**config.mk**
```make
export PLATFORM = asap7
export DESIGN_NAME = rx_4phase_fifo_flat
export DESIGN_NICKNAME = d
export VERILOG_FILES = /design/src/rtl/rx_pkg.sv /design/src/rtl/rx_4phase_fifo_if.sv /design/src/rtl/sync_chain.sv /design/src/rtl/rx_4phase_fifo.sv /design/src/flat_wrapper.sv
export SDC_FILE = /design/constraint.sdc
export NUM_CORES = 1
export LEC_CHECK = 0
export CORE_ASPECT_RATIO = 2
export CORE_MARGIN = 1
export CORE_UTILIZATION = 45
export CORNER = BC
export DETAILED_ROUTE_END_ITERATION = 8
export DONT_BUFFER_PORTS = 1
export REMOVE_ABC_BUFFERS = 1
export SYNTH_ARGS = -nofsm -noshare
export SYNTH_HDL_FRONTEND = slang
export SYNTH_SLANG_ARGS = --single-unit
```
**constraint.sdc**
```tcl
# times in ps, capacitances in fF
create_clock -name clk_rx -period 280 [get_ports clk_rx]
set_input_delay 84 -clock clk_rx [delete_from_list [all_inputs] [get_ports clk_rx]]
set_output_delay 84 -clock clk_rx [all_outputs]
set_load 5 [all_outputs]
```
**src/rtl/rx_pkg.sv**
```systemverilog
// Shared definitions for the 4-phase receive FIFO and its helpers.
//   - default parameter values for DATA_W, SYNC_STAGES and FIFO_DEPTH
//   - handshake FSM state encoding
//   - clog2 helper used to size FIFO pointers
package rx_pkg;

    localparam int DATA_W_DEF      = 8;
    localparam int SYNC_STAGES_DEF = 2;
    localparam int FIFO_DEPTH_DEF  = 4;

    localparam logic [0:0] ST_IDLE     = 1'b0;
    localparam logic [0:0] ST_WAIT_LOW = 1'b1;

    function automatic int clog2(input int value);
        int result;
        int rem;
        result = 0;
        rem    = value - 1;
        while (rem > 0) begin
            result = result + 1;
            rem    = rem >> 1;
        end
        return result;
    endfunction

endpackage

```
**src/rtl/rx_4phase_fifo_if.sv**
```systemverilog
// Bus bundle for rx_4phase_fifo.
//   Sender side  : req, data (into the receiver), ack (back to the sender)
//   Consumer side: rdata, vo (head word valid), rd_ready (consumer accepts)
//   Status       : fill (occupied entries), stall (handshake held off, FIFO full)
// The slave modport is the receiver's view; the master modport is the
// sender/consumer view.
interface rx_4phase_fifo_if #(
    parameter int DATA_W     = rx_pkg::DATA_W_DEF,
    parameter int FIFO_DEPTH = rx_pkg::FIFO_DEPTH_DEF
);
    import rx_pkg::*;

    localparam int ADDR_W = clog2(FIFO_DEPTH);

    logic              req;
    logic [DATA_W-1:0] data;
    logic              ack;
    logic [DATA_W-1:0] rdata;
    logic              vo;
    logic              rd_ready;
    logic [ADDR_W:0]   fill;
    logic              stall;

    modport master (
        output req, data, rd_ready,
        input  ack, rdata, vo, fill, stall
    );

    modport slave (
        input  req, data, rd_ready,
        output ack, rdata, vo, fill, stall
    );

endinterface

```
**src/rtl/sync_chain.sv**
```systemverilog
// Single-bit multi-flop synchroniser for asynchronous inputs.
//   clk   : destination clock
//   rst_n : asynchronous active-low reset, clears every stage to 0
//   d     : asynchronous input
//   q     : synchronised output (last stage)
// The stages are a pure shift register; nothing may be inserted between them.
module sync_chain #(
    parameter int STAGES = 2
) (
    input  logic clk,
    input  logic rst_n,
    input  logic d,
    output logic q
);

    logic [STAGES-1:0] sync_q;
    logic [STAGES-1:0] sync_d;

    always_comb begin
        sync_d = {sync_q[STAGES-2:0], d};
    end

    always_ff @(posedge clk or negedge rst_n) begin
        if (!rst_n) begin
            sync_q <= '0;
        end else begin
            sync_q <= sync_d;
        end
    end

    assign q = sync_q[STAGES-1];

endmodule

```
**src/rtl/rx_4phase_fifo.sv**
```systemverilog
// 4-phase handshake receiver feeding a first-word-fall-through FIFO.
//   clk_rx : receive-domain clock, all state on the rising edge
//   reset  : asynchronous active-low reset (FIFO storage is not cleared)
//   bus    : slave view of rx_4phase_fifo_if
//            req/data/ack  - 4-phase sender handshake, ack registered
//            rdata/vo      - FIFO head word and its valid flag
//            rd_ready      - consumer pops the head when vo=1
//            fill          - registered occupancy, 0..FIFO_DEPTH
//            stall         - synchronised req seen in IDLE while FIFO full
//
// state    | meaning
// ---------+-----------------------------------------------------------
// IDLE     | waiting for req_s=1 with room in the FIFO; capture then ack
// WAIT_LOW | word captured, ack held high until req_s returns to 0
module rx_4phase_fifo #(
    parameter int DATA_W      = rx_pkg::DATA_W_DEF,
    parameter int SYNC_STAGES = rx_pkg::SYNC_STAGES_DEF,
    parameter int FIFO_DEPTH  = rx_pkg::FIFO_DEPTH_DEF
) (
    input  logic            clk_rx,
    input  logic            reset,
    rx_4phase_fifo_if.slave bus
);
    import rx_pkg::*;

    localparam int ADDR_W = clog2(FIFO_DEPTH);

    localparam logic [ADDR_W:0]   FULL_CNT = (ADDR_W+1)'(FIFO_DEPTH);
    localparam logic [ADDR_W:0]   FILL_ONE = (ADDR_W+1)'(1);
    localparam logic [ADDR_W-1:0] PTR_ONE  = ADDR_W'(1);

    logic              req_s;

    logic [0:0]        state_q, state_d;
    logic              ack_q, ack_d;
    logic [ADDR_W-1:0] wr_ptr_q, wr_ptr_d;
    logic [ADDR_W-1:0] rd_ptr_q, rd_ptr_d;
    logic [ADDR_W:0]   fill_q, fill_d;
    logic [DATA_W-1:0] mem_q [FIFO_DEPTH];

    logic              full;
    logic              not_empty;
    logic              push;
    logic              pop;

    sync_chain #(
        .STAGES (SYNC_STAGES)
    ) u_req_sync (
        .clk   (clk_rx),
        .rst_n (reset),
        .d     (bus.req),
        .q     (req_s)
    );

    // Full is judged on the registered count, so a pop on the same edge
    // does not let a push through; the push waits one more cycle.
    assign full      = (fill_q == FULL_CNT);
    assign not_empty = (fill_q != '0);
    assign push      = (state_q == ST_IDLE) && req_s && !full;
    assign pop       = not_empty && bus.rd_ready;

    always_comb begin
        state_d = state_q;
        ack_d   = ack_q;
        if (state_q == ST_IDLE) begin
            if (push) begin
                state_d = ST_WAIT_LOW;
                ack_d   = 1'b1;
            end
        end else begin
            if (!req_s) begin
                state_d = ST_IDLE;
                ack_d   = 1'b0;
            end
        end
    end

    always_comb begin
        wr_ptr_d = wr_ptr_q;
        rd_ptr_d = rd_ptr_q;
        fill_d   = fill_q;
        if (push) begin
            wr_ptr_d = wr_ptr_q + PTR_ONE;
        end
        if (pop) begin
            rd_ptr_d = rd_ptr_q + PTR_ONE;
        end
        if (push && !pop) begin
            fill_d = fill_q + FILL_ONE;
        end else if (!push && pop) begin
            fill_d = fill_q - FILL_ONE;
        end
    end

    always_ff @(posedge clk_rx or negedge reset) begin
        if (!reset) begin
            state_q  <= ST_IDLE;
            ack_q    <= 1'b0;
            wr_ptr_q <= '0;
            rd_ptr_q <= '0;
            fill_q   <= '0;
        end else begin
            state_q  <= state_d;
            ack_q    <= ack_d;
            wr_ptr_q <= wr_ptr_d;
            rd_ptr_q <= rd_ptr_d;
            fill_q   <= fill_d;
        end
    end

    // Data is bundled with req: it is only sampled on the capture edge.
    always_ff @(posedge clk_rx) begin
        if (push) begin
            mem_q[wr_ptr_q] <= bus.data;
        end
    end

    assign bus.ack   = ack_q;
    assign bus.rdata = mem_q[rd_ptr_q];
    assign bus.vo    = not_empty;
    assign bus.fill  = fill_q;
    assign bus.stall = (state_q == ST_IDLE) && req_s && full;

endmodule
```
**src/flat_wrapper.sv**
```systemverilog
// flat-port wrapper written by rule: the top's interface ports become plain ports
module rx_4phase_fifo_flat import rx_pkg::*;
#(
    parameter int DATA_W      = rx_pkg::DATA_W_DEF,
    parameter int SYNC_STAGES = rx_pkg::SYNC_STAGES_DEF,
    parameter int FIFO_DEPTH  = rx_pkg::FIFO_DEPTH_DEF
)
  (clk_rx, reset, bus_req, bus_data, bus_rd_ready, bus_ack, bus_rdata, bus_vo, bus_fill, bus_stall);
  rx_4phase_fifo_if #(.DATA_W(DATA_W), .FIFO_DEPTH(FIFO_DEPTH)) bus_i ();
  input  logic clk_rx;
  input  logic reset;
  input wire logic [$bits(bus_i.req)-1:0] bus_req;
  input wire logic [$bits(bus_i.data)-1:0] bus_data;
  input wire logic [$bits(bus_i.rd_ready)-1:0] bus_rd_ready;
  output wire logic [$bits(bus_i.ack)-1:0] bus_ack;
  output wire logic [$bits(bus_i.rdata)-1:0] bus_rdata;
  output wire logic [$bits(bus_i.vo)-1:0] bus_vo;
  output wire logic [$bits(bus_i.fill)-1:0] bus_fill;
  output wire logic [$bits(bus_i.stall)-1:0] bus_stall;
  assign bus_i.req = bus_req;
  assign bus_i.data = bus_data;
  assign bus_i.rd_ready = bus_rd_ready;
  assign bus_ack = bus_i.ack;
  assign bus_rdata = bus_i.rdata;
  assign bus_vo = bus_i.vo;
  assign bus_fill = bus_i.fill;
  assign bus_stall = bus_i.stall;
  rx_4phase_fifo #(.DATA_W(DATA_W), .SYNC_STAGES(SYNC_STAGES), .FIFO_DEPTH(FIFO_DEPTH)) u_core (.clk_rx(clk_rx), .reset(reset), .bus(bus_i));
endmodule
```
# After elaboration in Yosys (flattened, before gate mapping)
# Memory sizes are Yosys's and may differ from the RTL's.
# Cells that the tools add are included.
[word_totals]
ff_bits = 11
ram_bits = 32
input_bits = 12
output_inout_bits = 14
word_cells = 36
memories = 1
[classes]
add_sub_neg = 4
n_eq_ne = 2
muxes = 9
n_bitwise = 1
reduce_logical = 13
[memory_table]
columns = ["memory", "depth", "width", "rd", "rd_clocked_by_memory_dff", "write_ports", "line_no", "text"]
rows = [
  ["u_core.mem_q", 4, 8, 1, 0, 1, "rx_4phase_fifo.sv:39", "logic [DATA_W-1:0] mem_q [FIFO_DEPTH];"],
]
[ops]
columns = ["operator", "n"]
rows = [
  ["1-bit two-way mux", 7],
  ["1-bit logical AND", 6],
  ["3-bit two-way mux", 2],
  ["2-bit by 1-bit adder with 2-bit output, second input constant", 2],
  ["2-bit nonzero test", 2],
  ["3-bit by 1-bit adder with 3-bit output, second input constant", 1],
  ["3-bit equality test, second input constant", 1],
  ["1-bit logical NOT", 3],
  ["3-bit nonzero test", 1],
  ["3-bit by 1-bit subtractor with 3-bit output, second input constant", 1],
  ["2-bit != test, second input constant", 1],
  ["2-bit AND reduction", 1],
  ["1-bit NOT", 1],
]

# Depth between registers and ports, before layout
# Gate-level depths: netlist of the first run.
[depth]
depth_word = 7
ltp_mapped = 7
ltp_nobuf = 4

# Hierarchy
# From an unflattened synthesis of the first run, not the netlist that was laid out.
[unflattened]
hier_cells = 226
area_unflattened_um2 = 30.151
[by_module_without_submodules]
columns = ["mod", "n_inst", "cells_each", "area_per_inst_um2", "seq_area_each_um2"]
rows = [
  ["rx_4phase_fifo", 1, 221, 29.204, 12.743],
  ["sync_chain", 1, 5, 0.948, 0.758],
]

# Least setup slack after synthesis of the first run
# OpenSTA, ideal clock, no wires.
[synth_timing]
kind = "reg-to-output"
from = "register u_core.rd_ptr_q[0]"
to = "output port bus_rdata[3]"
t_arrival_ps = 146.5
required_time_ps = 196.0
slack_ps = 49.5
path_stages_with_launch = 6
path_buffers = 2
path_cell_list = "DFFASRHQNx1 -> BUFx2 -> BUFx2 -> NAND2x1 -> OA211x2 -> AO21x1"
[synth_via]
elab_chain_cells = 1
[synth_lines]
columns = ["item", "line_no", "text"]
rows = [
  ["start, declared", "rx_4phase_fifo.sv:37", "logic [ADDR_W-1:0] rd_ptr_q, rd_ptr_d;"],
  ["start signal, assigned", "rx_4phase_fifo.sv:106", "rd_ptr_q <= rd_ptr_d;"],
  ["memory 4 x 8 bit", "n/a", ""],
  ["end, declared", "flat_wrapper.sv:16", "output wire logic [$bits(bus_i.rdata)-1:0] bus_rdata;"],
]
# No other way between the ends.

# Final worst setup path of the first run
[layout_timing]
from = "register u_core.rd_ptr_q[0]"
to = "output port bus_rdata[7]"
# The elaborated chain is that of the path after synthesis.

==> flow_summary.ini, run 1 <==
[floorplan]
die_y_um = 13.5
start_util = 0.462
die_w_um = 7.77
dieArea_sq_um = 105
rows = 42
ios = 26
core_area_sq_um = 64.9

[layout]
drive_gt1_frac = 0.185
diodes = 0
design_area_sq_um = 32.7
syn_to_final_growth_pct = 9.04
final_nets = 259

[critical_path]
path_max_fanout = 25
crit_chain = BUFx3 -> NAND2x1 -> OA211x2 -> AO21x1
arrival_ps = 191
worstPathRequired_ps = 196
critical_path_class = register to output port
cp_num_buf_inv = 1
max_stage_delay_ps = 44
cpMaxStageDelayCell = DFFASRHQNx1
startpoint_type = register
crit_family = compound AO/OA/AOI/OAI gates
endpoint_kind = output port

[synth]
yosysMostFrequentCell = AO21x1
avgSynthCellArea_sq_um = 0.126
synth.area.top_cells = DFFHQNx1, DFFASRHQNx1, AO21x1, AND3x1, INVx1
ys.flop_type = DFFHQNx1
synth-xor-area-share = 0.0267
synth-simple-area-share = 0.200
synthTopCellsByCount = AO21x1, INVx1, AND3x1, DFFHQNx1, NAND2x1
ys_ff_latch = 43
synth.distinct_cells = 23
yosysTopAreaCell = DFFHQNx1
netlist.area_leader.share = 0.311
syn_inst = 238
synth_compound_area_frac = 0.217
ys_seq_area_frac = 0.450
synth_comb_area_leader = compound AO/OA/AOI/OAI gates
async_flop_share = 0.256
synth_area_sq_um = 30.0
ys_warn_count = 1
synthAdderAreaFrac = 0

[timing]
slew_violations = 0
rsz0062_at_grt = no
setup_viol = 0
slew_headroom = 0.779
holdWs_ps = 21.0
setup_tns_ps = 0
finalCritPeriodShare = 0.981
finalClockSkew_ps = 2.43
period_minus_slack_ps = 275
finalHoldViolations = 0
worstMarginPinSlew_ps = 70.9
max_freq_mhz = 3640
setup_slack_ps = 5.39

[route]
wl_per_cell_um = 1.68
viasPerCell = 5.71
first_pass_iters = 4
vias = 1895
drt_wl_total_um = 557
ant_nets = 0
remaining_drc_errors = 0
drtIter0Drc = 32

[clocking]
cts.sinks = 43
htreeDepth = 2
root_buffer = BUFx4
clock_path_buffers = 2
clk_latency_ps = 42
clk_pin_slew_ps = 18
cts_made_buffers = 5
cts_tree = done
cts_hold_buf = 0
postCtsSetupBuffers = 0
cts_resized = 0

[global_route]
track_usage = 0.0702
grt_max_degree = 26
grt_pass1_vias = 1882
grt_pass1_wl_um = 884
grt_overflow_total = 0

[power_and_ir_drop]
p_sw_w = 0.000466
powerDensity_mw_per_mm2 = 36800
internal_power_w = 0.000737
peakVddDrop_uv = 12800
seqPwrFrac = 0.402
p_sw_frac = 0.388
p_leak_nw = 16.9
power_frac_comb = 0.485
pwr-share-clk = 0.113

[hold_path]
min_path_type = input pin to asynchronous set/reset pin

[status]
status = complete, no violations

[placement]
hpwl_um = 393
port-buffer-count = 0
postPlaceCellArea_sq_um = 31.9
gpl.final_weighted_congestion = 0.565
post-place-ws_ps = 55.0

[job]
max_cap_viol_count = 0
worst register-to-register path: stages, from the launching register on:
cell and delay, ps:
DFFASRHQNx1 61, INVx1 21, OA211x2 54, NAND2x2 38
OA21x2 22
path summary, 6_finish.rpt:
check	start	end	slack, ps	cells after the start
worst max-delay path	u_core.rd_ptr_q[0]	bus_rdata[7]	5	4
worst min-delay path	reset	u_core.u_req_sync.sync_q[1]	21	0
worst max register to register	u_core.u_req_sync.sync_q[1]	u_core.mem_q[2][0]	77	4
worst min register to register	u_core.u_req_sync.sync_q[0]	u_core.u_req_sync.sync_q[1]	32	1
max in group asynchronous	reset	u_core.rd_ptr_q[0]	246	0
min in group clk_rx	bus_req	u_core.u_req_sync.sync_q[0]	28	0
flip-flops by register name, summed over array words and instances, names as in the netlist:
register	cells
u_core.bus.ack	1
u_core.rd_ptr_q	2
u_core.mem_q	32
u_core.wr_ptr_q	2
u_core.bus.fill	3
u_core.u_req_sync.sync_q	2
u_core.state_q	1
metrics by stage:
stage	total power, W	util	cells
CTS	0.00121	0.504	332
finish	0.00120	0.504	332
detailed placement	0.00108	0.492	324
floorplan	0.00101	-	236
global placement	0.00108	0.492	324
global route	0.00124	0.504	332
metal layers:
layer | vias up | global-route usage | routed length (um)
M6 | 0 | 0 | 0
M7 | - | 0 | 0
M1 | 781 | - | -
M3 | 89 | 0.163 | 313
M5 | 0 | 0.0270 | 22
M2 | 1007 | 0.121 | 179
M4 | 18 | 0.0271 | 41
power by group through the flow:
stage | registers (W) | clock network (W) | logic (W)
6_report | 0.000484 | 0.000136 | 0.000583
5_1_grt | 0.000490 | 0.000142 | 0.000613
4_1_cts | 0.000485 | 0.000136 | 0.000589
3_5_place_dp | 0.000494 | 0 | 0.000587
3_3_place_gp | 0.000493 | 0 | 0.000585
2_1_floorplan | 0.000530 | 0 | 0.000484
logic make-up (layout without fill, tap and decap cells):
| group | after synthesis | count (layout) |
|---|---|---|
| flops | 43 | 43 |
| simple gates | 67 | 67 |
| xor+xnor | 5 | 5 |
| compound gates | 68 | 68 |
| buf+inv | 54 | 54 |
| other cells | 1 | 11 |
cell type report:
class	count	area [sq um]
clock buffers	7	0.744
clock inverters	1	0.0437
fillers	388	32.2
inverters	42	1.84
multi-input cells	140	13.3
flip-flops and latches	43	13.5
well taps	84	2.45
tie cells	11	0.481
repair buffers	4	0.350
cell usage in the layout (no fill, tap or decap), types with 2 or more instances in the layout:
cell type,n
AND2x2,4
AND3x1,33
AO21x1,43
AO21x2,9
BUFx3,4
BUFx4,5
BUFx4f,2
DFFASRHQNx1,11
DFFHQNx1,32
INVx1,43
NAND2x1,14
NAND2x2,2
NOR2x1,10
OA211x2,11
OA21x2,3
OR3x1,2
TIEHIx1,11
XNOR2x2,5
(Power assumes the default switching activity.)
==> run 2: changes to the inputs <==
--- a/config.mk
+++ b/config.mk
@@ -5,9 +5,10 @@
 export SDC_FILE = /design/constraint.sdc
 export NUM_CORES = 1
 export LEC_CHECK = 0
+export CAP_MARGIN = 20
 export CORE_ASPECT_RATIO = 2
 export CORE_MARGIN = 1
-export CORE_UTILIZATION = 45
+export CORE_UTILIZATION = 40
 export CORNER = BC
 export DETAILED_ROUTE_END_ITERATION = 8
 export DONT_BUFFER_PORTS = 1
==> flow_summary.ini, run 2 (synthesis gave the netlist of run 1 again) <==
[critical_path]
startpoint_type = register
path_max_fanout = 32
critical_path_class = register to output port
worstPathRequired_ps = 196
arrival_ps = 187
endpoint_kind = output port

[global_route]
grt_pass1_vias = 1800
grt_overflow_total = 0
grt_pass1_wl_um = 885
track_usage = 0.0630
grt_max_degree = 33

[power_and_ir_drop]
peakVddDrop_uv = 6680
p_sw_w = 0.000475
p_sw_frac = 0.360
power_frac_comb = 0.448
seqPwrFrac = 0.368
internal_power_w = 0.000843
p_leak_nw = 18.0
pwr-share-clk = 0.184
powerDensity_mw_per_mm2 = 38900

[clocking]
clock_path_buffers = 2
cts_tree = done
clk_latency_ps = 42
htreeDepth = 2
cts.sinks = 43
cts_made_buffers = 5
clk_pin_slew_ps = 19
root_buffer = BUFx4

[route]
ant_nets = 0
remaining_drc_errors = 0
first_pass_iters = 4
drt_wl_total_um = 548
drtIter0Drc = 55
vias = 1909
viasPerCell = 5.63
wl_per_cell_um = 1.62

[placement]
gpl.final_weighted_congestion = 0.494
place_inst = 330
port-buffer-count = 0
hpwl_um = 374

[timing]
slew_violations = 0
finalClockSkew_ps = 2.03
setup_tns_ps = 0
max_freq_mhz = 3690
rsz0062_at_grt = no
worstMarginPinSlew_ps = 69.4
period_minus_slack_ps = 271
setup_viol = 0
finalCritPeriodShare = 0.968
finalHoldViolations = 0
slew_headroom = 0.783

[layout]
largest_reg_flops = 32
mostFrequentLayoutCells = AO21x1, INVx1, AND3x1
fin_cells = 339
top_register = u_core.mem_q
final_common_cell = AO21x1
syn_to_final_growth_pct = 12.9
diodes = 0
drive_gt1_frac = 0.193
final_nets = 260

[floorplan]
die_y_um = 14.2
core_area_sq_um = 73.5
die_w_um = 8.12
start_util = 0.408
dieArea_sq_um = 116
ios = 26
rows = 45

[job]
max_cap_viol_count = 0

[hold_path]
min_path_type = input pin to asynchronous set/reset pin

[status]
status = complete, no violations
[run 2: cell count changes in the layout (fill, tap and decap cells not counted), sizes merged]
cell,before,now
BUF,11,13
INV,43,42
[run 2: layout make-up]
cell class,count,area (sq um)
Fill cell,405,39.6
Sequential cell,43,13.5
Multi-Input combinational cell,140,13.3
Tap cell,90,2.62
Inverter,42,1.84
Clock buffer,8,1.62
Timing Repair Buffer,5,0.496
Tie cell,11,0.481
[run 2: power by group through the flow]
stage               registers [W]  logic [W]  clock network, W
finish                   0.000484   0.000590          0.000243
detailed placement       0.000496   0.000587                 0
CTS                      0.000487   0.000589          0.000246
floorplan                0.000530   0.000484                 0
global placement         0.000495   0.000583                 0
global route             0.000491   0.000619          0.000252
[run 2: critical path: stages (launching register included)]
cell and delay, ps:
DFFASRHQNx1 47, BUFx6f 24, NAND2x1 8, OA211x2 26, AO21x1 27
[run 2: final timing paths]
| check | cells past startpoint | end | slack, ps | start |
|---|---|---|---|---|
| max | 4 | bus_rdata[4] | 9 | u_core.rd_ptr_q[0] |
| min | 0 | u_core.bus.fill[1] | 20 | reset |
| max reg2reg | 4 | u_core.mem_q[0][4] | 84 | u_core.u_req_sync.sync_q[1] |
| min reg2reg | 1 | u_core.u_req_sync.sync_q[1] | 31 | u_core.u_req_sync.sync_q[0] |
| max in group asynchronous | 0 | u_core.rd_ptr_q[0] | 247 | reset |
| min in group clk_rx | 0 | u_core.u_req_sync.sync_q[0] | 27 | bus_req |
[run 2: through the flow]
| step | cell area [sq um] | util | total power, W | hold slack (ps) | worst slack (ps) |
|---|---|---|---|---|---|
| finish | 33.9 | 0.461 | 0.00132 | 20.3 | 8.83 |
| global route | 33.9 | 0.461 | 0.00136 | 17.7 | 2.27 |
| CTS | 33.8 | 0.460 | 0.00132 | 19.1 | 6.27 |
| detailed placement | 32.1 | 0.438 | 0.00108 | 31.3 | 55.0 |
| global placement | 32.1 | 0.438 | 0.00108 | 31.0 | 55.6 |
| floorplan | 29.1 | - | 0.00101 | 30.8 | 7.61 |
[run 2: repair_timing]
action                                  in CTS  in global routing
gates resized for setup                      0                  0
endpoints found under the setup margin       0                  4
setup buffers                                0                  1
hold buffers                                 0                  0
[run 2: layer usage]
metal	GRT usage	vias up	wire, um
M6	0	0	0
M1	-	783	-
M4	0.0231	19	50
M7	0	-	0
M3	0.129	107	276
M2	0.131	1000	198
M5	0.0250	0	22
==> run 3: changes to the inputs <==
--- a/config.mk
+++ b/config.mk
@@ -5,13 +5,15 @@
 export SDC_FILE = /design/constraint.sdc
 export NUM_CORES = 1
 export LEC_CHECK = 0
-export CAP_MARGIN = 20
+export CAP_MARGIN = 25
 export CORE_ASPECT_RATIO = 2
 export CORE_MARGIN = 1
 export CORE_UTILIZATION = 40
 export CORNER = BC
+export CTS_CLUSTER_SIZE = 16
 export DETAILED_ROUTE_END_ITERATION = 8
 export DONT_BUFFER_PORTS = 1
+export PLACE_DENSITY_LB_ADDON = 0.3
 export REMOVE_ABC_BUFFERS = 1
 export SYNTH_ARGS = -nofsm -noshare
 export SYNTH_HDL_FRONTEND = slang
==> flow_summary.ini, run 3 (synthesis gave the netlist of run 1 again) <==
[route]
drt_wl_total_um = 555
remaining_drc_errors = 0
ant_nets = 0
vias = 1968
wl_per_cell_um = 1.64
viasPerCell = 5.82
first_pass_iters = 2
drtIter0Drc = 55

[global_route]
track_usage = 0.0635
grt_pass1_wl_um = 897
grt_max_degree = 21
grt_overflow_total = 0
grt_pass1_vias = 1840

[clocking]
cts_tree = done
root_buffer = BUFx4
cts_hold_buf = 0
htreeDepth = 2
cts_resized = 0
clock_path_buffers = 2
clk_pin_slew_ps = 18
cts.sinks = 43
clk_latency_ps = 42
postCtsSetupBuffers = 0
cts_made_buffers = 5

[placement]
port-buffer-count = 0
post-place-ws_ps = 61.7
hpwl_um = 393
gpl.final_weighted_congestion = 0.532

[floorplan]
dieArea_sq_um = 116
rows = 45
die_y_um = 14.2
start_util = 0.408
ios = 26
die_w_um = 8.12
core_area_sq_um = 73.5

[critical_path]
r2r_slack_ps = 81
reg2reg_from = u_core.u_req_sync.sync_q[1]
endpoint = bus_rdata[5]
reg2reg_depth = 4
crit_path_start = u_core.rd_ptr_q[0]
endpoint_kind = output port
r2r-end = u_core.mem_q[2][0]
arrival_ps = 184
critical_path_class = register to output port
startpoint_type = register
worstPathRequired_ps = 196
path_max_fanout = 18

[timing]
rsz0062_at_grt = no
period_minus_slack_ps = 268
slew_headroom = 0.774
finalCritPeriodShare = 0.956
setup_viol = 0
setup_slack_ps = 12.4
max_freq_mhz = 3740
finalHoldViolations = 0
slew_violations = 0
finalClockSkew_ps = 1.96
setup_tns_ps = 0
worstMarginPinSlew_ps = 72.4

[layout]
syn_to_final_growth_pct = 10.1
largest_reg_flops = 32
final_common_cell = AO21x1
mostFrequentLayoutCells = AO21x1, INVx1, AND3x1
final_nets = 259
top_register = u_core.mem_q
drive_gt1_frac = 0.190
diodes = 0

[power_and_ir_drop]
powerDensity_mw_per_mm2 = 37100
p_leak_nw = 17.0
total_power_w = 0.00122
peakVddDrop_uv = 5810

[status]
status = complete, no violations

[hold_path]
min_path_type = input pin to asynchronous set/reset pin

[job]
max_cap_viol_count = 0
==> run 3: worst max-delay path, cell delays in order (launching register included) <==
cell and delay, ps:
DFFASRHQNx1 45, BUFx3 28, NAND2x1 9, OA211x2 26, AO21x1 27
==> run 3: report_power, final <==
group / total, W / internal [W] / switching [W] / leakage [nW]
sequential: 0.000485 / 0.000420 / 0.0000659 / 6.30
combinational: 0.000584 / 0.000255 / 0.000329 / 10.0
clock: 0.000154 / 0.0000718 / 0.0000821 / 0.739
==> run 3: area by class of cell <==
type | count | area (sq um)
Fill cell | 387 | 40.5
Timing Repair Buffer | 4 | 0.350
Tie cell | 11 | 0.481
Clock buffer | 6 | 0.744
Sequential cell | 43 | 13.5
Tap cell | 90 | 2.62
Clock inverter | 2 | 0.175
Multi-Input combinational cell | 140 | 13.3
Inverter | 42 | 1.84
==> run 3: routing by layer <==
| metal | routed length [um] | vias up | share of wire | GRT usage |
|---|---|---|---|---|
| M1 | - | 781 | - | - |
| M2 | 212 | 1084 | 0.38 | 0.128 |
| M3 | 282 | 88 | 0.51 | 0.134 |
| M4 | 44 | 15 | 0.079 | 0.0245 |
| M5 | 16 | 0 | 0.029 | 0.0224 |
| M6 | 0 | 0 | 0 | 0 |
| M7 | 0 | - | 0 | 0 |
==> run 3: how the worst min path moves through the flow <==
stage / start / end / depth (start not counted)
4_1_cts: reset / u_core.bus.ack / 0
6_report: reset / u_core.bus.fill[1] / 0
3_5_place_dp: u_core.u_req_sync.sync_q[0] / u_core.u_req_sync.sync_q[1] / 1
3_3_place_gp: u_core.u_req_sync.sync_q[0] / u_core.u_req_sync.sync_q[1] / 1
2_1_floorplan: u_core.u_req_sync.sync_q[0] / u_core.u_req_sync.sync_q[1] / 1
5_1_grt: reset / u_core.bus.fill[1] / 0
==> run 3: metrics by stage <==
step	utilization	hold WS (ps)	instance area, sq um	std cells
final	0.449	20.8	33.0	338
after global routing	0.449	18.3	33.0	338
after CTS	0.449	19.3	33.0	338
after detailed placement	0.437	31.7	32.1	330
after global placement	0.437	31.0	32.1	330
after floorplan	-	30.8	29.1	236
